Note: the PDK is modified. The flow below ran on ASAP7 with modified .lib files, in which the cells' delays, pin capacitances and power were randomly rescaled. The results are therefore not those of the original ASAP7. The other PDK files (.lef, .gds, wire RC) are unchanged.

$ cat src/rtl/pc_sequencer.sv
// pc_sequencer: multicycle fetch/execute sequencer that computes the next value of an 8-bit PC register.
// Build option: define PC_SEQ_TIMEOUT_EN to compile in the fetch-ack timeout counter and the FAULT state.
module pc_sequencer #(
  parameter logic [7:0] HALT_OPCODE = 8'hFF,
  parameter int         ACK_TIMEOUT = 16
) (
  input  logic        clock,
  input  logic        clear_n,
  input  logic        start,
  input  logic [7:0]  pc_in,
  output logic [7:0]  next_pc,
  output logic        imem_req,
  output logic [7:0]  imem_addr,
  input  logic        imem_ack,
  input  logic [7:0]  imem_rdata,
  output logic [7:0]  instr,
  output logic        instr_valid,
  input  logic        stall,
  input  logic        branch_taken,
  input  logic [7:0]  branch_target,
  output logic        halted,
  output logic        fault,
  output logic [15:0] retired
);

  typedef enum logic [2:0] {
    IDLE  = 3'd0,
    FETCH = 3'd1,
    EXEC  = 3'd2,
    HALT  = 3'd3,
    FAULT = 3'd4
  } state_t;

  state_t state;

`ifdef PC_SEQ_TIMEOUT_EN
  localparam logic [7:0] TIMEOUT_LAST = 8'(ACK_TIMEOUT - 1);
  logic [7:0] ack_count;
`else
  // Without the timeout feature ACK_TIMEOUT has no effect.
  logic [7:0] unused_timeout;
  assign unused_timeout = 8'(ACK_TIMEOUT);
  assign fault          = 1'b0;
`endif

  // Fetch handshake: imem_req stays high for every FETCH cycle; the first cycle
  // with imem_ack high completes the fetch, and imem_ack in any other state is ignored.
  always_ff @(posedge clock or negedge clear_n) begin
    if (!clear_n) begin
      state       <= IDLE;
      instr       <= 8'h00;
      retired     <= 16'h0000;
      imem_req    <= 1'b0;
      instr_valid <= 1'b0;
      halted      <= 1'b0;
`ifdef PC_SEQ_TIMEOUT_EN
      fault       <= 1'b0;
      ack_count   <= 8'h00;
`endif
    end else begin
      case (state)
        IDLE: begin
          if (start) begin
            state    <= FETCH;
            imem_req <= 1'b1;
          end
        end
        FETCH: begin
          if (imem_ack) begin
            instr       <= imem_rdata;
            state       <= EXEC;
            imem_req    <= 1'b0;
            instr_valid <= 1'b1;
`ifdef PC_SEQ_TIMEOUT_EN
            ack_count   <= 8'h00;
          end else begin
            ack_count <= ack_count + 8'd1;
            if (ack_count == TIMEOUT_LAST) begin
              state    <= FAULT;
              imem_req <= 1'b0;
              fault    <= 1'b1;
            end
`endif
          end
        end
        EXEC: begin
          if (!stall) begin
            retired     <= retired + 16'd1;
            instr_valid <= 1'b0;
            if (instr == HALT_OPCODE) begin
              state  <= HALT;
              halted <= 1'b1;
            end else begin
              state    <= FETCH;
              imem_req <= 1'b1;
            end
          end
        end
        default: ;  // HALT and FAULT are left only through clear_n
      endcase
    end
  end

  // The PC register reloads every edge, so "hold" means echoing pc_in back.
  always_comb begin
    next_pc = pc_in;
    if (state == EXEC && !stall && instr != HALT_OPCODE) begin
      next_pc = branch_taken ? branch_target : pc_in + 8'd1;
    end
  end

  assign imem_addr = pc_in;

endmodule

$ cat config.mk
export PLATFORM = asap7
export DESIGN_NAME = pc_sequencer
export DESIGN_NICKNAME = d
export VERILOG_FILES = /design/src/rtl/pc_sequencer.sv
export SDC_FILE = /design/constraint.sdc
export NUM_CORES = 1
export LEC_CHECK = 0
export BUFFER_PORTS_ARGS = -buffer_cell BUFx4_ASAP7_75t_R
export CORE_MARGIN = 1
export CORE_UTILIZATION = 45
export CORNER = TC
export DETAILED_ROUTE_END_ITERATION = 8
export PLACE_DENSITY = 0.74
export SLEW_MARGIN = 20
export SYNTH_ARGS = -nofsm -noshare
export SYNTH_HDL_FRONTEND = slang
export SYNTH_SLANG_ARGS = --single-unit
export TC_NLDM_LIB_FILES = /design/modified/asap7sc7p5t_AO_RVT_TT_nldm_211120.lib /design/modified/asap7sc7p5t_INVBUF_RVT_TT_nldm_220122.lib /design/modified/asap7sc7p5t_OA_RVT_TT_nldm_211120.lib /design/modified/asap7sc7p5t_SIMPLE_RVT_TT_nldm_211120.lib /design/modified/asap7sc7p5t_SEQ_RVT_TT_nldm_220123.lib
$ cat constraint.sdc
# times in ps, capacitances in fF
create_clock -name clock -period 599 [get_ports clock]
set_clock_uncertainty 20 [all_clocks]
set_input_delay 0 -clock clock [delete_from_list [all_inputs] [get_ports clock]]
set_output_delay 0 -clock clock [all_outputs]
set_load 3 [all_outputs]
$ cat asap7_excerpts/config.mk
# Some lines of asap7/config.mk
# The design's config.mk overrides what is set with ?=.
export DONT_USE_CELLS          = *x1p*_ASAP7* *xp*_ASAP7*
export DONT_USE_CELLS          += SDF* ICG*
export IO_PLACER_H             ?= M4
export IO_PLACER_V             ?= M5
export PLACE_DENSITY ?= 0.60
export MIN_ROUTING_LAYER       ?= M2
export MIN_CLK_ROUTING_LAYER   ?= M4
export MAX_ROUTING_LAYER       ?= M7
$ cat asap7_excerpts/tech.lef
# Some lines of asap7/lef/asap7_tech_1x_201209.lef
LAYER M1
  TYPE ROUTING ;
  DIRECTION VERTICAL ;
  PITCH 0.036 ;
  WIDTH 0.018 ;
END M1
LAYER M2
  TYPE ROUTING ;
  DIRECTION HORIZONTAL ;
  WIDTH 0.018 ;
  PITCH 0.045 0.036 ;
END M2
LAYER M3
  TYPE ROUTING ;
  DIRECTION VERTICAL ;
  PITCH 0.036 ;
  WIDTH 0.018 ;
END M3
LAYER M4
  TYPE ROUTING ;
  DIRECTION HORIZONTAL ;
  PITCH 0.048 ;
  WIDTH 0.024 ;
END M4
LAYER M5
  TYPE ROUTING ;
  DIRECTION VERTICAL ;
  PITCH 0.048 ;
  WIDTH 0.024 ;
END M5
LAYER M6
  TYPE ROUTING ;
  DIRECTION HORIZONTAL ;
  PITCH 0.064 ;
  WIDTH 0.032 ;
END M6
LAYER M7
  TYPE ROUTING ;
  DIRECTION VERTICAL ;
  PITCH 0.064 ;
  WIDTH 0.032 ;
  TYPE ROUTING ;
  DIRECTION VERTICAL ;
END M7
# Some lines of asap7/lef/asap7sc7p5t_28_R_1x_220121a.lef
SITE asap7sc7p5t
  CLASS CORE ;
  SIZE 0.054 BY 0.270 ;
END asap7sc7p5t
$ cat asap7_excerpts/setRC.tcl
# Some lines of asap7/setRC.tcl
# Resistance in kohm and capacitance in fF, per um of wire. Final timing uses extracted values instead.
set_layer_rc -layer M2 -resistance 4.62311E-02 -capacitance 1.84542E-01
set_layer_rc -layer M3 -resistance 3.63251E-02 -capacitance 1.53955E-01
set_layer_rc -layer M4 -resistance 2.03083E-02 -capacitance 1.89434E-01
set_layer_rc -layer M5 -resistance 1.93005E-02 -capacitance 1.71593E-01
set_layer_rc -layer M6 -resistance 1.18619E-02 -capacitance 1.76146E-01
set_layer_rc -layer M7 -resistance 1.25311E-02 -capacitance 1.47030E-01
set_wire_rc -signal -resistance 3.23151E-02 -capacitance 1.73323E-01
set_wire_rc -clock -resistance 5.13971E-02 -capacitance 1.44549E-01
$ cat asap7_excerpts/modified/cells.lib
/* modified .lib (not the original values) */
/* An excerpt, not the whole library; the values are the modified ones that the flow read. It holds,
   for a selection of cell families, the type with the most instances after synthesis of the first
   run. It also covers part of the worst setup path after layout of the first run. Delay tables are
   given for some arcs of that path, cut to the rows and columns near its slews and loads. Where
   several tables fit an arc's edges, the slowest sets its delay; tables that set no delay on this
   path are left out. Further tables are examples, with their first few index points only. Units and
   nominal conditions, the same in each file, are given once. Other cells, attributes and tables are
   omitted. */
/* /design/modified/asap7sc7p5t_AO_RVT_TT_nldm_211120.lib (modified) */
library (asap7sc7p5t_AO_RVT_TT_nldm_211120) {
  delay_model : table_lookup;
  capacitive_load_unit (1,ff);
  leakage_power_unit : "1pW";
  time_unit : "1ps";
  voltage_unit : "1V";
  input_threshold_pct_fall : 50;
  input_threshold_pct_rise : 50;
  nom_voltage : 0.7;
  output_threshold_pct_fall : 50;
  output_threshold_pct_rise : 50;
  slew_lower_threshold_pct_fall : 10;
  slew_lower_threshold_pct_rise : 10;
  slew_upper_threshold_pct_fall : 90;
  slew_upper_threshold_pct_rise : 90;
  lu_table_template (delay_template_7x7_x1) {
    variable_1 : input_net_transition;
    variable_2 : total_output_net_capacitance;
  }
  cell (AO21x1_ASAP7_75t_R) {
    area : 0.08748;
    leakage_power () {
      value : 66.7332;
    }
    pin (Y) {
      direction : output;
      function : "(A1 * A2) + (B)";
      timing () {
        related_pin : "A1";
        timing_sense : positive_unate;
        timing_type : combinational;
        cell_rise (delay_template_7x7_x1) {
          index_1 ("5, 10");
          index_2 ("0.72, 1.44");
          values ( \
            "9.59224, 11.475", \
            "10.2296, 12.1114" \
          );
        }
      }
    }
    pin (A1) {
      direction : input;
      capacitance : 0.517103;
      rise_capacitance : 0.517103;
      fall_capacitance : 0.509155;
    }
    pin (A2) {
      direction : input;
      capacitance : 0.530119;
      rise_capacitance : 0.530119;
      fall_capacitance : 0.529737;
    }
    pin (B) {
      direction : input;
      capacitance : 0.530785;
      rise_capacitance : 0.524994;
      fall_capacitance : 0.530785;
    }
  }
}
/* /design/modified/asap7sc7p5t_INVBUF_RVT_TT_nldm_220122.lib (modified) */
library (asap7sc7p5t_INVBUF_RVT_TT_nldm_211120) {
  lu_table_template (delay_template_7x7_x1) {
    variable_1 : input_net_transition;
    variable_2 : total_output_net_capacitance;
  }
  power_lut_template (power_template_7x7_x1) {
    variable_1 : input_transition_time;
    variable_2 : total_output_net_capacitance;
  }
  cell (BUFx2_ASAP7_75t_R) {
    area : 0.0729;
    leakage_power () {
      value : 88.6769;
    }
    pin (Y) {
      direction : output;
      function : "A";
    }
    pin (A) {
      direction : input;
      capacitance : 0.491537;
      rise_capacitance : 0.491537;
      fall_capacitance : 0.491492;
    }
  }
  cell (BUFx4_ASAP7_75t_R) {
    area : 0.10206;
    pin (Y) {
      direction : output;
      function : "A";
      timing () {
        related_pin : "A";
        timing_sense : positive_unate;
        timing_type : combinational;
        cell_fall (delay_template_7x7_x1) {
          index_1 ("5, 10, 20");
          index_2 ("2.88, 5.76");
          values ( \
            "15.7406, 17.9284", \
            "16.7365, 18.9116", \
            "18.8835, 21.0661" \
          );
        }
      }
    }
    pin (A) {
      direction : input;
      capacitance : 0.495651;
      rise_capacitance : 0.495651;
      fall_capacitance : 0.495506;
    }
  }
  cell (INVx1_ASAP7_75t_R) {
    area : 0.04374;
    leakage_power () {
      value : 28.6489;
    }
    pin (Y) {
      direction : output;
      function : "!A";
      timing () {
        related_pin : "A";
        timing_sense : negative_unate;
        timing_type : combinational;
        cell_rise (delay_template_7x7_x1) {
          index_1 ("5, 10, 20");
          index_2 ("0.72, 1.44, 2.88");
          values ( \
            "6.42365, 9.15236, 14.4852", \
            "8.0904, 10.8028, 16.101", \
            "10.7817, 14.1998, 19.6831" \
          );
        }
      }
      internal_power () {
        related_pin : "A";
        rise_power (power_template_7x7_x1) {
          index_1 ("5, 10, 20");
          index_2 ("0.72, 1.44");
          values ( \
            "0.114281, 0.117272", \
            "0.109263, 0.112084", \
            "0.107503, 0.109286" \
          );
        }
      }
    }
    pin (A) {
      direction : input;
      capacitance : 0.638526;
      rise_capacitance : 0.638526;
      fall_capacitance : 0.638236;
    }
  }
}
/* /design/modified/asap7sc7p5t_OA_RVT_TT_nldm_211120.lib (modified) */
library (asap7sc7p5t_OA_RVT_TT_nldm_211120) {
  lu_table_template (delay_template_7x7_x1) {
    variable_1 : input_net_transition;
    variable_2 : total_output_net_capacitance;
  }
  cell (OA211x2_ASAP7_75t_R) {
    area : 0.11664;
    pin (Y) {
      direction : output;
      function : "(A1 * B * C) + (A2 * B * C)";
      timing () {
        related_pin : "C";
        timing_sense : positive_unate;
        timing_type : combinational;
        when : "(A1 * A2 * B)";
        cell_fall (delay_template_7x7_x1) {
          index_1 ("40, 80, 160");
          index_2 ("1.44, 2.88, 5.76");
          values ( \
            "47.2853, 51.15, 57.277", \
            "60.8867, 64.8143, 70.9523", \
            "82.174, 86.5405, 93.2852" \
          );
        }
      }
    }
    pin (A1) {
      direction : input;
      capacitance : 0.458806;
      rise_capacitance : 0.454136;
      fall_capacitance : 0.458806;
    }
    pin (A2) {
      direction : input;
      capacitance : 0.485894;
      rise_capacitance : 0.485652;
      fall_capacitance : 0.485894;
    }
    pin (B) {
      direction : input;
      capacitance : 0.370183;
      rise_capacitance : 0.370183;
      fall_capacitance : 0.364296;
    }
    pin (C) {
      direction : input;
      capacitance : 0.380187;
      rise_capacitance : 0.380187;
      fall_capacitance : 0.372105;
    }
  }
  cell (OA21x2_ASAP7_75t_R) {
    area : 0.10206;
    leakage_power () {
      value : 152.927;
    }
    pin (Y) {
      direction : output;
      function : "(A1 * B) + (A2 * B)";
    }
    pin (A1) {
      direction : input;
      capacitance : 0.521403;
      rise_capacitance : 0.514316;
      fall_capacitance : 0.521403;
    }
    pin (A2) {
      direction : input;
      capacitance : 0.549798;
      rise_capacitance : 0.548889;
      fall_capacitance : 0.549798;
    }
    pin (B) {
      direction : input;
      capacitance : 0.538295;
      rise_capacitance : 0.538295;
      fall_capacitance : 0.531204;
    }
  }
  cell (OA22x2_ASAP7_75t_R) {
    area : 0.1458;
    pin (Y) {
      direction : output;
      function : "(A1 * B1) + (A1 * B2) + (A2 * B1) + (A2 * B2)";
      timing () {
        related_pin : "B1";
        timing_sense : positive_unate;
        timing_type : combinational;
        when : "(A1 * A2 * !B2)";
        cell_fall (delay_template_7x7_x1) {
          index_1 ("5, 10, 20");
          index_2 ("1.44, 2.88, 5.76");
          values ( \
            "24.7219, 28.0457, 33.5189", \
            "25.977, 29.3305, 34.8064", \
            "28.441, 31.7792, 37.2796" \
          );
        }
      }
    }
    pin (A1) {
      direction : input;
      capacitance : 0.514401;
      rise_capacitance : 0.508142;
      fall_capacitance : 0.514401;
    }
    pin (A2) {
      direction : input;
      capacitance : 0.550711;
      rise_capacitance : 0.550711;
      fall_capacitance : 0.55016;
    }
    pin (B1) {
      direction : input;
      capacitance : 0.470143;
      rise_capacitance : 0.470068;
      fall_capacitance : 0.470143;
    }
    pin (B2) {
      direction : input;
      capacitance : 0.521379;
      rise_capacitance : 0.521379;
      fall_capacitance : 0.514989;
    }
  }
}
/* /design/modified/asap7sc7p5t_SIMPLE_RVT_TT_nldm_211120.lib (modified) */
library (asap7sc7p5t_SIMPLE_RVT_TT_nldm_211120) {
  lu_table_template (delay_template_7x7_x1) {
    variable_1 : input_net_transition;
    variable_2 : total_output_net_capacitance;
  }
  power_lut_template (power_template_7x7_x1) {
    variable_1 : input_transition_time;
    variable_2 : total_output_net_capacitance;
  }
  cell (AND2x2_ASAP7_75t_R) {
    area : 0.08748;
    leakage_power () {
      value : 113.837;
    }
    pin (Y) {
      direction : output;
      function : "(A * B)";
      timing () {
        related_pin : "A";
        timing_sense : positive_unate;
        timing_type : combinational;
        cell_rise (delay_template_7x7_x1) {
          index_1 ("5, 10");
          index_2 ("1.44, 2.88, 5.76");
          values ( \
            "11.5767, 13.7115, 17.4204", \
            "12.2984, 14.4267, 18.1499" \
          );
        }
      }
    }
    pin (A) {
      direction : input;
      capacitance : 0.45916;
      rise_capacitance : 0.45916;
      fall_capacitance : 0.446598;
    }
    pin (B) {
      direction : input;
      capacitance : 0.500006;
      rise_capacitance : 0.499724;
      fall_capacitance : 0.500006;
    }
  }
  cell (NAND2x1_ASAP7_75t_R) {
    area : 0.08748;
    leakage_power () {
      value : 63.8648;
    }
    pin (Y) {
      direction : output;
      function : "(!A) + (!B)";
      timing () {
        related_pin : "A";
        timing_sense : negative_unate;
        timing_type : combinational;
        cell_rise (delay_template_7x7_x1) {
          index_1 ("5, 10");
          index_2 ("0.72, 1.44");
          values ( \
            "6.53757, 8.40502", \
            "7.61827, 9.54702" \
          );
        }
      }
    }
    pin (A) {
      direction : input;
      capacitance : 1.15851;
      rise_capacitance : 1.15851;
      fall_capacitance : 1.11615;
    }
    pin (B) {
      direction : input;
      capacitance : 1.15869;
      rise_capacitance : 1.15695;
      fall_capacitance : 1.15869;
    }
  }
  cell (NOR2x1_ASAP7_75t_R) {
    area : 0.08748;
    leakage_power () {
      value : 41.0314;
    }
    pin (Y) {
      direction : output;
      function : "(!A * !B)";
      timing () {
        related_pin : "A";
        timing_sense : negative_unate;
        timing_type : combinational;
        cell_rise (delay_template_7x7_x1) {
          index_1 ("5, 10, 20");
          index_2 ("0.72, 1.44");
          values ( \
            "4.84299, 6.30702", \
            "5.62759, 7.10318", \
            "6.87332, 8.51527" \
          );
        }
      }
    }
    pin (A) {
      direction : input;
      capacitance : 1.38188;
      rise_capacitance : 1.32997;
      fall_capacitance : 1.38188;
    }
    pin (B) {
      direction : input;
      capacitance : 1.40371;
      rise_capacitance : 1.40371;
      fall_capacitance : 1.4003;
    }
  }
  cell (OR4x1_ASAP7_75t_R) {
    area : 0.10206;
    leakage_power () {
      value : 44.4134;
    }
    pin (Y) {
      direction : output;
      function : "(A) + (B) + (C) + (D)";
      timing () {
        related_pin : "C";
        timing_sense : positive_unate;
        timing_type : combinational;
        cell_fall (delay_template_7x7_x1) {
          index_1 ("20, 40");
          index_2 ("0.72, 1.44");
          values ( \
            "24.988, 27.6029", \
            "27.4573, 30.0639" \
          );
        }
      }
    }
    pin (A) {
      direction : input;
      capacitance : 0.57829;
      rise_capacitance : 0.57829;
      fall_capacitance : 0.574723;
    }
    pin (B) {
      direction : input;
      capacitance : 0.535299;
      rise_capacitance : 0.524842;
      fall_capacitance : 0.535299;
    }
    pin (C) {
      direction : input;
      capacitance : 0.531344;
      rise_capacitance : 0.520918;
      fall_capacitance : 0.531344;
    }
    pin (D) {
      direction : input;
      capacitance : 0.550215;
      rise_capacitance : 0.538148;
      fall_capacitance : 0.550215;
    }
  }
  cell (OR5x1_ASAP7_75t_R) {
    area : 0.11664;
    pin (Y) {
      direction : output;
      function : "(A) + (B) + (C) + (D) + (E)";
      timing () {
        related_pin : "E";
        timing_sense : positive_unate;
        timing_type : combinational;
        cell_fall (delay_template_7x7_x1) {
          index_1 ("5, 10");
          index_2 ("5.76, 11.52");
          values ( \
            "44.2209, 57.3535", \
            "44.9268, 58.0547" \
          );
        }
      }
    }
    pin (A) {
      direction : input;
      capacitance : 0.501161;
      rise_capacitance : 0.501161;
      fall_capacitance : 0.499838;
    }
    pin (B) {
      direction : input;
      capacitance : 0.455577;
      rise_capacitance : 0.444411;
      fall_capacitance : 0.455577;
    }
    pin (C) {
      direction : input;
      capacitance : 0.453966;
      rise_capacitance : 0.44248;
      fall_capacitance : 0.453966;
    }
    pin (D) {
      direction : input;
      capacitance : 0.454577;
      rise_capacitance : 0.44333;
      fall_capacitance : 0.454577;
    }
    pin (E) {
      direction : input;
      capacitance : 0.490766;
      rise_capacitance : 0.478704;
      fall_capacitance : 0.490766;
    }
  }
  cell (TIEHIx1_ASAP7_75t_R) {
    area : 0.04374;
    leakage_power () {
      value : 0.762845;
    }
    pin (H) {
      direction : output;
      function : "1";
    }
  }
  cell (XNOR2x2_ASAP7_75t_R) {
    area : 0.16038;
    leakage_power () {
      value : 153.749;
    }
    pin (Y) {
      direction : output;
      function : "(A * B) + (!A * !B)";
      timing () {
        related_pin : "A";
        timing_sense : positive_unate;
        timing_type : combinational;
        when : "B";
        cell_rise (delay_template_7x7_x1) {
          index_1 ("5, 10, 20");
          index_2 ("1.44, 2.88");
          values ( \
            "12.0658, 14.1021", \
            "12.702, 14.738", \
            "13.9407, 15.97" \
          );
        }
      }
      internal_power () {
        related_pin : "B";
        when : "!A";
        rise_power (power_template_7x7_x1) {
          index_1 ("5, 10, 20");
          index_2 ("1.44, 2.88");
          values ( \
            "0.607217, 0.616936", \
            "0.602308, 0.611624", \
            "0.595078, 0.604395" \
          );
        }
      }
    }
    pin (A) {
      direction : input;
      capacitance : 1.31308;
      rise_capacitance : 1.30733;
      fall_capacitance : 1.31308;
    }
    pin (B) {
      direction : input;
      capacitance : 1.26947;
      rise_capacitance : 1.26947;
      fall_capacitance : 1.12829;
    }
  }
}
/* /design/modified/asap7sc7p5t_SEQ_RVT_TT_nldm_220123.lib (modified) */
library (asap7sc7p5t_SEQ_RVT_TT_nldm_220123) {
  lu_table_template (delay_template_7x7) {
    variable_1 : input_net_transition;
    variable_2 : total_output_net_capacitance;
  }
  power_lut_template (passive_power_template_7x1) {
    variable_1 : input_transition_time;
  }
  cell (DFFASRHQNx1_ASAP7_75t_R) {
    area : 0.37908;
    leakage_power () {
      value : 236.615;
    }
    pin (QN) {
      direction : output;
      function : "IQN";
      timing () {
        related_pin : "CLK";
        timing_sense : non_unate;
        timing_type : rising_edge;
        cell_fall (delay_template_7x7) {
          index_1 ("20, 40, 80");
          index_2 ("1.44, 2.88, 5.76");
          values ( \
            "51.8379, 59.2911, 70.3049", \
            "56.4832, 63.9386, 74.9557", \
            "63.2221, 70.6797, 81.6998" \
          );
        }
      }
    }
    pin (CLK) {
      direction : input;
      capacitance : 0.620285;
      rise_capacitance : 0.620285;
      fall_capacitance : 0.617869;
      internal_power () {
        when : "(!D * !RESETN * !SETN * !QN)";
        rise_power (passive_power_template_7x1) {
          index_1 ("5, 10");
          values ( \
            "0.256333, 0.253544" \
          );
        }
      }
    }
    pin (D) {
      direction : input;
      capacitance : 0.75265;
      rise_capacitance : 0.75265;
      fall_capacitance : 0.748732;
    }
    pin (RESETN) {
      direction : input;
      capacitance : 0.991319;
      rise_capacitance : 0.991319;
      fall_capacitance : 0.988014;
    }
    pin (SETN) {
      direction : input;
      capacitance : 1.44646;
      rise_capacitance : 1.4435;
      fall_capacitance : 1.44646;
    }
    ff (IQN,IQNN) {
      clear : "!SETN";
      clocked_on : "CLK";
      next_state : "!D";
      preset : "!RESETN";
    }
  }
}
Results with the modified .lib:
# --- Word level (Yosys, flattened, before mapping) ---
# Index checks and enable logic that the tools add are counted.
totals:
  reg_bits: 30
  in_bits: 30
  word_cells: 44
op_classes:
  n_addsub: 2
  eq_ne: 8
  n_mux: 15
  bitwise_logic: 1
  reduce_logical: 12
op_table:
  columns: ["operator", "n"]
  rows:
  - ["$add A16 B1 Y16 const B", 1]
  - ["$mux W8", 2]
  - ["$mux W3", 3]
  - ["$pmux W3 S3", 1]
  - ["$add A8 B1 Y8 const B", 1]
  - ["$eq A8 B8 Y1 const B", 1]
  - ["$ne A2 B2 Y1 const B", 4]
  - ["$ne A8 B8 Y1 const B", 1]
  - ["$mux W1", 6]
  - ["$reduce_and A3 Y1", 2]
  - ["$reduce_and A5 Y1", 1]
  - ["$reduce_and A2 Y1", 2]
  - ["$reduce_and A4 Y1", 1]
  - ["$eq A3 B1 Y1 const B", 1]
  - ["$eq A3 B2 Y1 const B", 1]
  - ["$logic_not A3 Y1", 1]
  - ["$pmux W1 S3", 1]
  - ["$reduce_bool A3 Y1", 1]
  - ["$logic_and A1 B1 Y1", 2]
  - ["$mux W2", 1]
  - ["$pmux W1 S2", 1]
  - ["$reduce_bool A2 Y1", 1]
  - ["$logic_not A1 Y1", 1]
  - ["$not A1 Y1", 1]

# --- Longest topological paths before layout ---
# Gate-level depths: netlist of the first run.
depth:
  word_depth: 4
  mapped_depth: 5

# --- Least setup slack after synthesis of the first run ---
# OpenSTA, ideal clock, no wires.
synth_timing:
  path_type: "reg2reg"
  startpoint: "register retired[0]"
  endpoint: "register retired[9]"
  arrival_time_ps: 164.0
  t_required_ps: 564.0
  slack_ps: 400.0
  path_stages_with_launch: 6
  n_path_buf: 1
  synth_period_minus_slack_ps: 199.0
  path_cell_list: "DFFASRHQNx1 > OR3x1 > OR4x1 > BUFx2 > OR4x1 > XNOR2x2"
synth_between:
  elab_chain_cells: 1
synth_rtl:
  columns: ["element", "line", "rtl"]
  rows:
  - ["start: declaration", "23", "output logic [15:0] retired"]
  - ["start signal: assignment", "88", "retired <= retired + 16'd1;"]
  - ["$add A16 B1 Y16", "88", null]
# Every way passes these cells.
# A chain may end at the register's enable or synchronous reset.

# --- Final worst setup path of the first run ---
layout_timing:
  startpoint: "register instr[6]"
  endpoint: "output next_pc[3]"
layout_between:
  elab_chain_cells: 3
layout_rtl:
  columns: ["element", "line", "rtl"]
  rows:
  - ["start: declaration", "16", "output logic [7:0] instr,"]
  - ["start signal: assignment", "70", "instr <= imem_rdata;"]
  - ["$ne A8 B8 Y1", "107", "if (state == EXEC && !stall && instr != HALT_OPCODE) begin"]
  - ["$logic_and A1 B1 Y1", "107", null]
  - ["$mux W8", "107", null]
  - ["end: declaration", "11", "output logic [7:0] next_pc,"]
# Every way passes these cells.

# --- Cells and area after synthesis of the first run, for the excerpt's cell types ---
synth_cells_by_type:
  columns: ["lib_cell", "n", "total_area_um2"]
  rows:
  - ["INVx1", 36, 1.575]
  - ["DFFASRHQNx1", 29, 10.993]
  - ["BUFx2", 18, 1.312]
  - ["XNOR2x2", 13, 2.085]
  - ["AO21x1", 13, 1.137]
  - ["AND2x2", 12, 1.050]
  - ["OR4x1", 9, 0.919]
  - ["OA21x2", 7, 0.714]
  - ["OA22x2", 6, 0.875]
  - ["OA211x2", 5, 0.583]
  - ["OR5x1", 4, 0.467]
  - ["NAND2x1", 4, 0.350]
  - ["NOR2x1", 2, 0.175]
  - ["TIEHIx1", 1, 0.044]
  - ["types not in the excerpt (14)", 34, 3.776]
  - ["total", 193, 26.054]

# --- Cell delays on the worst setup path of the routed design of the first run ---
# With extracted wires. A load is pins plus wire; the timer also models wire resistance, so a delay can differ from the table's value at that load.
layout_path_start:
  path_type: "reg2out"
  launch_clk_at_ps: 30.7
layout_arcs:
  columns: ["lib_cell", "pins", "edges", "input_wire_delay_ps", "in_slew_ps", "output_load_fF", "arc_delay_ps", "out_arrival_ps"]
  rows:
  - ["DFFASRHQNx1", "CLK -> QN", "rise -> fall", 0.0, 22.8, 1.46, 52.5, 83.2]
  - ["OR4x1", "C -> Y", "fall -> fall", 0.1, 22.7, 0.78, 25.5, 108.8]
  - ["OR5x1", "E -> Y", "fall -> fall", 0.1, 9.2, 10.79, 54.7, 163.6]
  - ["OA211x2", "C -> Y", "fall -> fall", 2.9, 58.6, 0.60, 51.3, 217.9]
  - ["OA22x2", "B1 -> Y", "fall -> fall", 0.0, 12.6, 0.60, 24.6, 242.6]
  - ["BUFx4", "A -> Y", "fall -> fall", 0.0, 8.7, 3.16, 16.6, 259.2]
layout_capture:
  arrival_time_ps: 259.5
  t_required_ps: 579.0
  slack_ps: 319.5

Results with the modified .lib:
==> metrics.cfg, run 1 <==
[outcome]
status = finished clean

[worst_setup_path]
reg2reg_slack_ps = 373
r2r-end = imem_req$_DFFE_PN0P_
end_kind = output pin
r2r_cells = 4
setup.worst_path.start_class = register
r2r-start = instr[6]$_DFFE_PN0P_
worstPathRequired_ps = 579
arrival_ps = 259
crit_type = reg -> out
path_max_fanout = 14

[clock_tree]
insertion_delay_ps = 31
cts_resized = 0
numCtsBuffers = 5
cts_hold_buf = 48
path_clk_slew_ps = 23
htreeDepth = 2
clockBufferDepth = 2
cts.sinks = 29
cts_root_buffer = BUFx2
cts_setup_buffers = 0
cts_tree = done

[finish]
utilization_pct = 70.5
mostFrequentLayoutCells = BUFx4, BUFx2, INVx1, DFFASRHQNx1, TIEHIx1
final_net_count = 359
instances_no_fill = 384
final_common_cell = BUFx4
nFillCells = 284
syn_to_final_growth_pct = 49.1
diodes = 0
drive_gt1_share_pct = 53.0

[global_route]
grt_pass1_vias = 2266
track_usage_pct = 8.10
grt_max_degree = 30
grt_pass1_wl_um = 947
overflow = 0

[route]
maxUsedRoutingLayer = M5
wl_um = 579
routed-via-count = 2253
wl_m3_um = 287
wire_per_inst_um = 1.51
drcViolationCount = 0
wl_m2_um = 195
drtIter0Drc = 42
detail_route.vias_per_cell = 5.87
dr_wl_m4_um = 50
detail-route-antenna-nets = 0
firstDrtPassIters = 3

[logic_synthesis]
synth_seq_cells = 29
yosys_warnings = 1
syn_area_um2 = 26.1
synth_area_leaders = DFFASRHQNx1, XNOR2x2, INVx1
ys_seq_area_share_pct = 42.2
avgSynthCellArea_um2 = 0.135
synthDominantCellAreaShare_pct = 42.2
synth.distinct_cells = 28
synth_top_area_cell = DFFASRHQNx1
syn_inst = 193

[placed_design]
port-buffer-count = 72
dpl.hpwl_um = 427
place_ws_ps = 358
dpl.cell_count = 328
place_congestion = 0.530

[pwr]
pwr-share-seq_pct = 36.2
peakVddDrop_mv = 1.36
p_int_uw = 145
p_switching_uw = 86.4
pwr-share-comb_pct = 47.5
p_total_uw = 231
swShare_pct = 37.3
powerDensity_nw_per_um2 = 5960
clkPwrFrac_pct = 16.3
leakage_nw = 21.0

[timing]
worstMarginPinSlew_ps = 105
period_share_pct = 46.7
final.setup.tns_ps = 0
max_clock_freq_ghz = 3.58
finalSetupViolCount = 0
post-route-min-period_ps = 279
report.final.slew_viol_count = 0
finalHoldViolCount = 0
finalWorstSetupSlack_ps = 320
rsz0062_at_grt = no
max_slew_margin_pct = 67.2

[die]
core_area_um2 = 55.1
die_area_um2 = 92.3
fp.dieH_um = 9.61
pin_count = 74
start_util_pct = 47.3
die_w_um = 9.61
rows = 27

[worst_hold_path]
hp-class = in -> reg
hold_start = stall
holdPathEnd = instr_valid$_DFFE_PN0P_
whs_path_depth = 5

[job]
drv_cap = 0

[worst max-delay path by stage]
stage                            from                endpoint  cells past startpoint
2_1_floorplan  retired[0]$_DFFE_PN0P_  retired[9]$_DFFE_PN0P_                      5
3_3_place_gp     instr[0]$_DFFE_PN0P_              next_pc[3]                      5
3_5_place_dp     instr[6]$_DFFE_PN0P_              next_pc[3]                      5
4_1_cts          instr[6]$_DFFE_PN0P_              next_pc[3]                      5
5_1_grt          instr[0]$_DFFE_PN0P_              next_pc[5]                      5
6_report         instr[6]$_DFFE_PN0P_              next_pc[3]                      5
[worst max-delay path: stages (launching register included)]
cell and delay [ps]:
DFFASRHQNx1 53, OR4x1 26, OR5x1 55, OA211x2 51, OA22x2 25, BUFx4 17
[power groups by stage]
stage	logic (mW)	clock network, mW	registers [mW]
final	0.110	0.0377	0.0837
after global routing	0.115	0.0399	0.0849
after CTS	0.111	0.0382	0.0839
after detailed placement	0.0989	0	0.0853
after global placement	0.0987	0	0.0849
after floorplan	0.0576	0	0.0830
[synthesized netlist by cell type]
cell / count
AO21x1: 13
BUFx2: 18
DFFASRHQNx1: 29
AOI21x1: 1
AO211x2: 2
OA22x2: 6
NAND3x1: 2
OR4x1: 9
TIELOx1: 1
OR5x1: 4
AO22x1: 1
NAND2x1: 4
AND4x1: 3
NOR2x1: 2
AND3x1: 7
AO33x2: 1
INVx1: 36
AND2x2: 12
OAI21x1: 2
OA211x2: 5
BUFx6f: 1
TIEHIx1: 1
AND5x1: 2
XNOR2x2: 13
OA21x2: 7
AOI22x1: 1
OR2x2: 1
OR3x1: 9
[metal layers]
metal | vias to the layer above | track usage, %
M6 | 0 | 0
M7 | - | 0
M3 | 143 | 16.9
M2 | 1175 | 15.6
M4 | 55 | 2.78
M1 | 880 | -
M5 | 0 | 4.38
[registers in the layout (all words and copies together) (netlist names)]
signal / count
instr_valid: 1
imem_req: 1
state: 2
halted: 1
retired: 16
instr: 8
[cell type report]
cell class                      count  area [um^2]  area share, %
Timing Repair Buffer              120         10.8           27.9
Multi-Input combinational cell    107         11.9           30.7
Tie cell                           30         1.31           3.38
Clock buffer                        5        0.365          0.938
Tap cell                           54         1.57           4.05
Clock inverter                      3        0.248          0.638
Inverter                           36         1.57           4.05
Sequential cell                    29         11.0           28.3
[cells by family after synthesis]
group,after synthesis,share of synthesized area (%)
simple gates,55,20.4
buf+inv,55,11.6
compound gates,39,17.5
flops,29,42.2
xor+xnor,13,8.00
other cells,2,0.336
[through the flow]
step | cell area (um^2) | hold slack [ps]
final | 38.9 | 3.60
after global routing | 38.9 | 1.67
after floorplan | 27.3 | -37.4
after detailed placement | 34.7 | -11.7
after CTS | 38.9 | 1.09
after global placement | 34.7 | -11.8
(Power assumes the default switching activity.)
==> inputs of run 2 (changes only) <==
--- a/config.mk
+++ b/config.mk
@@ -5,12 +5,13 @@
 export SDC_FILE = /design/constraint.sdc
 export NUM_CORES = 1
 export LEC_CHECK = 0
+export ABC_AREA = 1
 export BUFFER_PORTS_ARGS = -buffer_cell BUFx4_ASAP7_75t_R
 export CORE_MARGIN = 1
 export CORE_UTILIZATION = 45
 export CORNER = TC
 export DETAILED_ROUTE_END_ITERATION = 8
-export PLACE_DENSITY = 0.74
+export PLACE_DENSITY = 0.73
 export SLEW_MARGIN = 20
 export SYNTH_ARGS = -nofsm -noshare
 export SYNTH_HDL_FRONTEND = slang
==> constraint.sdc (replaced) <==
# times in ps, capacitances in fF
create_clock -name clock -period 267 [get_ports clock]
set_clock_uncertainty 20 [all_clocks]
set_input_delay 0 -clock clock [delete_from_list [all_inputs] [get_ports clock]]
set_output_delay 0 -clock clock [all_outputs]
set_load 3 [all_outputs]
Results with the modified .lib:
==> metrics.cfg, run 2 <==
[pwr]
p_total_uw = 688
powerDensity_nw_per_um2 = 16600
p_int_uw = 405
clkPwrFrac_pct = 10.5
swShare_pct = 41.2
pwr-share-comb_pct = 59.4
p_switching_uw = 284
pwr-share-seq_pct = 30.1
leakage_nw = 21.5
peakVddDrop_mv = 3.86

[route]
wire_per_inst_um = 1.38
drtIter0Drc = 36
routed-via-count = 2352
dr_wl_m4_um = 55
wl_um = 590
detail_route.vias_per_cell = 5.51
wl_m3_um = 287
detail-route-antenna-nets = 0
drcViolationCount = 0
wl_m2_um = 207
firstDrtPassIters = 3

[global_route]
track_usage_pct = 7.77
grt_max_degree = 30
overflow = 0
grt_pass1_wl_um = 980
grt_pass1_vias = 2292

[clock_tree]
numCtsBuffers = 5
clockBufferDepth = 2
cts_tree = done
path_clk_slew_ps = 19
insertion_delay_ps = 30
cts_resized = 0
cts.sinks = 29
cts_root_buffer = BUFx2
htreeDepth = 2

[finish]
largest_reg_flops = 16
largest_register = retired
top_regs = retired: 16 flops, instr: 8 flops, state: 2 flops
final_common_cell = BUFx4
nFillCells = 365
diodes = 0
syn_to_final_growth_pct = 46.3
final_net_count = 399
mostFrequentLayoutCells = BUFx4, BUFx2, INVx1
drive_gt1_share_pct = 46.1

[logic_synthesis]
avgSynthCellArea_um2 = 0.125
synth_most_common_cell = INVx1
synth-main-ff-cell = DFFASRHQNx1
ys_top_cells_by_count = INVx1, DFFASRHQNx1, NOR2x1
syn_area_um2 = 28.4
synthDominantCellAreaShare_pct = 38.7
synthArstFlopShare_pct = 100
synth_seq_cells = 29
syn_inst = 227
yosys_warnings = 1
synth_top_area_cell = DFFASRHQNx1
ys_seq_area_share_pct = 38.7
synth.distinct_cells = 25
synth_area_leaders = DFFASRHQNx1, NOR2x1, AO21x1

[worst_setup_path]
path_max_fanout = 9
arrival_ps = 228
setup.worst_path.start_class = register
crit_type = reg -> out
worstPathRequired_ps = 247
end_kind = output pin
reg2reg_slack_ps = 62
r2r-end = retired[10]$_DFFE_PN0P_
r2r-start = state[1]$_DFFE_PN0P_
r2r_cells = 5

[job]
drv_cap = 0

[die]
core_area_um2 = 61.7
start_util_pct = 46.0
rows = 29
die_area_um2 = 98.9
pin_count = 74
die_w_um = 9.94
fp.dieH_um = 9.94

[placed_design]
place_ws_ps = 52.6
port-buffer-count = 72
dpl.hpwl_um = 445
place_congestion = 0.526

[timing]
report.final.slew_viol_count = 0
max_slew_margin_pct = 66.6
finalSetupViolCount = 0
worstMarginPinSlew_ps = 107
finalWorstSetupSlack_ps = 18.7
post-route-min-period_ps = 248
rsz0062_at_grt = no
finalHoldViolCount = 0
max_clock_freq_ghz = 4.03
period_share_pct = 93.0
final.setup.tns_ps = 0

[worst_hold_path]
whs_path_depth = 6
hp-class = in -> reg
holdPathEnd = state[0]$_DFFE_PN0P_
hold_start = stall

[outcome]
status = finished clean

-- run 2: through the flow --
step	cell area, um^2	hold slack [ps]	utilization (%)	std cells
global route	41.5	1.88	67.3	427
finish	41.5	1.87	67.3	427
CTS	41.5	0.903	67.2	426
floorplan	29.6	-37.4	-	255
global placement	37.4	-12.1	60.6	370
detailed placement	37.4	-11.9	60.6	370
-- run 2: cell families (layout without fill, tap and decap cells) --
kind of cell              count (synthesis)  after routing  synth area share (%)
DFF                                      29             29                  38.7
and+or+nand+nor                          86             86                  27.4
other                                     2             30                 0.308
AOI/OAI and AO/OA                        44             44                  15.2
buffers and inverters                    53            167                  11.0
xor gates and xnor gates                 13             13                  7.34
-- run 2: worst max-delay path: stages, from the launching register on --
cell and delay (ps):
DFFASRHQNx1 65, INVx2 14, AND3x1 37, INVx4 13, AO21x1 25, AND2x4 14, AO21x2 13, BUFx4 16
-- run 2: worst max-delay path by stage --
stage | depth (start not counted) | endpoint | from | slack, ps
after detailed placement | 7 | next_pc[2] | state[1]$_DFFE_PN0P_ | 53
after floorplan | 6 | retired[13]$_DFFE_PN0P_ | retired[2]$_DFFE_PN0P_ | 84
after global placement | 7 | next_pc[2] | state[1]$_DFFE_PN0P_ | 56
after global routing | 7 | next_pc[2] | state[1]$_DFFE_PN0P_ | 10
after CTS | 7 | next_pc[2] | state[1]$_DFFE_PN0P_ | 18
final | 7 | next_pc[2] | state[1]$_DFFE_PN0P_ | 19
-- run 2: layout make-up --
class | count | area [um^2] | share of cell area (%)
flip-flops and latches | 29 | 11.0 | 26.5
multi-input cells | 143 | 14.2 | 34.2
clock inverters | 2 | 0.102 | 0.246
clock buffers | 5 | 0.365 | 0.878
tie cells | 30 | 1.31 | 3.16
repair buffers | 123 | 11.1 | 26.7
inverters | 37 | 1.79 | 4.32
well taps | 58 | 1.69 | 4.07
-- run 2: power by group through the flow --
| stage | Combinational (mW) | Sequential [mW] | Clock [mW] |
|---|---|---|---|
| CTS | 0.410 | 0.207 | 0.0749 |
| detailed placement | 0.378 | 0.210 | 0 |
| floorplan | 0.271 | 0.204 | 0 |
| global route | 0.428 | 0.210 | 0.0778 |
| global placement | 0.376 | 0.209 | 0 |
| finish | 0.409 | 0.207 | 0.0726 |
-- run 2: per-layer routing --
| metal | track usage [%] | vias to the layer above | share of wire (%) |
|---|---|---|---|
| M7 | 0 | - | 0 |
| M6 | 0 | 0 | 0 |
| M5 | 3.80 | 0 | 6.6 |
| M4 | 3.43 | 54 | 9.3 |
| M3 | 15.4 | 126 | 49 |
| M2 | 15.5 | 1222 | 35 |
| M1 | - | 950 | - |
-- run 2: what timing repair did --
item | CTS | global route
setup buffers | 0 | 0
hold endpoints to repair | 41 | 1
endpoints found under the setup margin | 0 | 0
hold buffers | 49 | 1
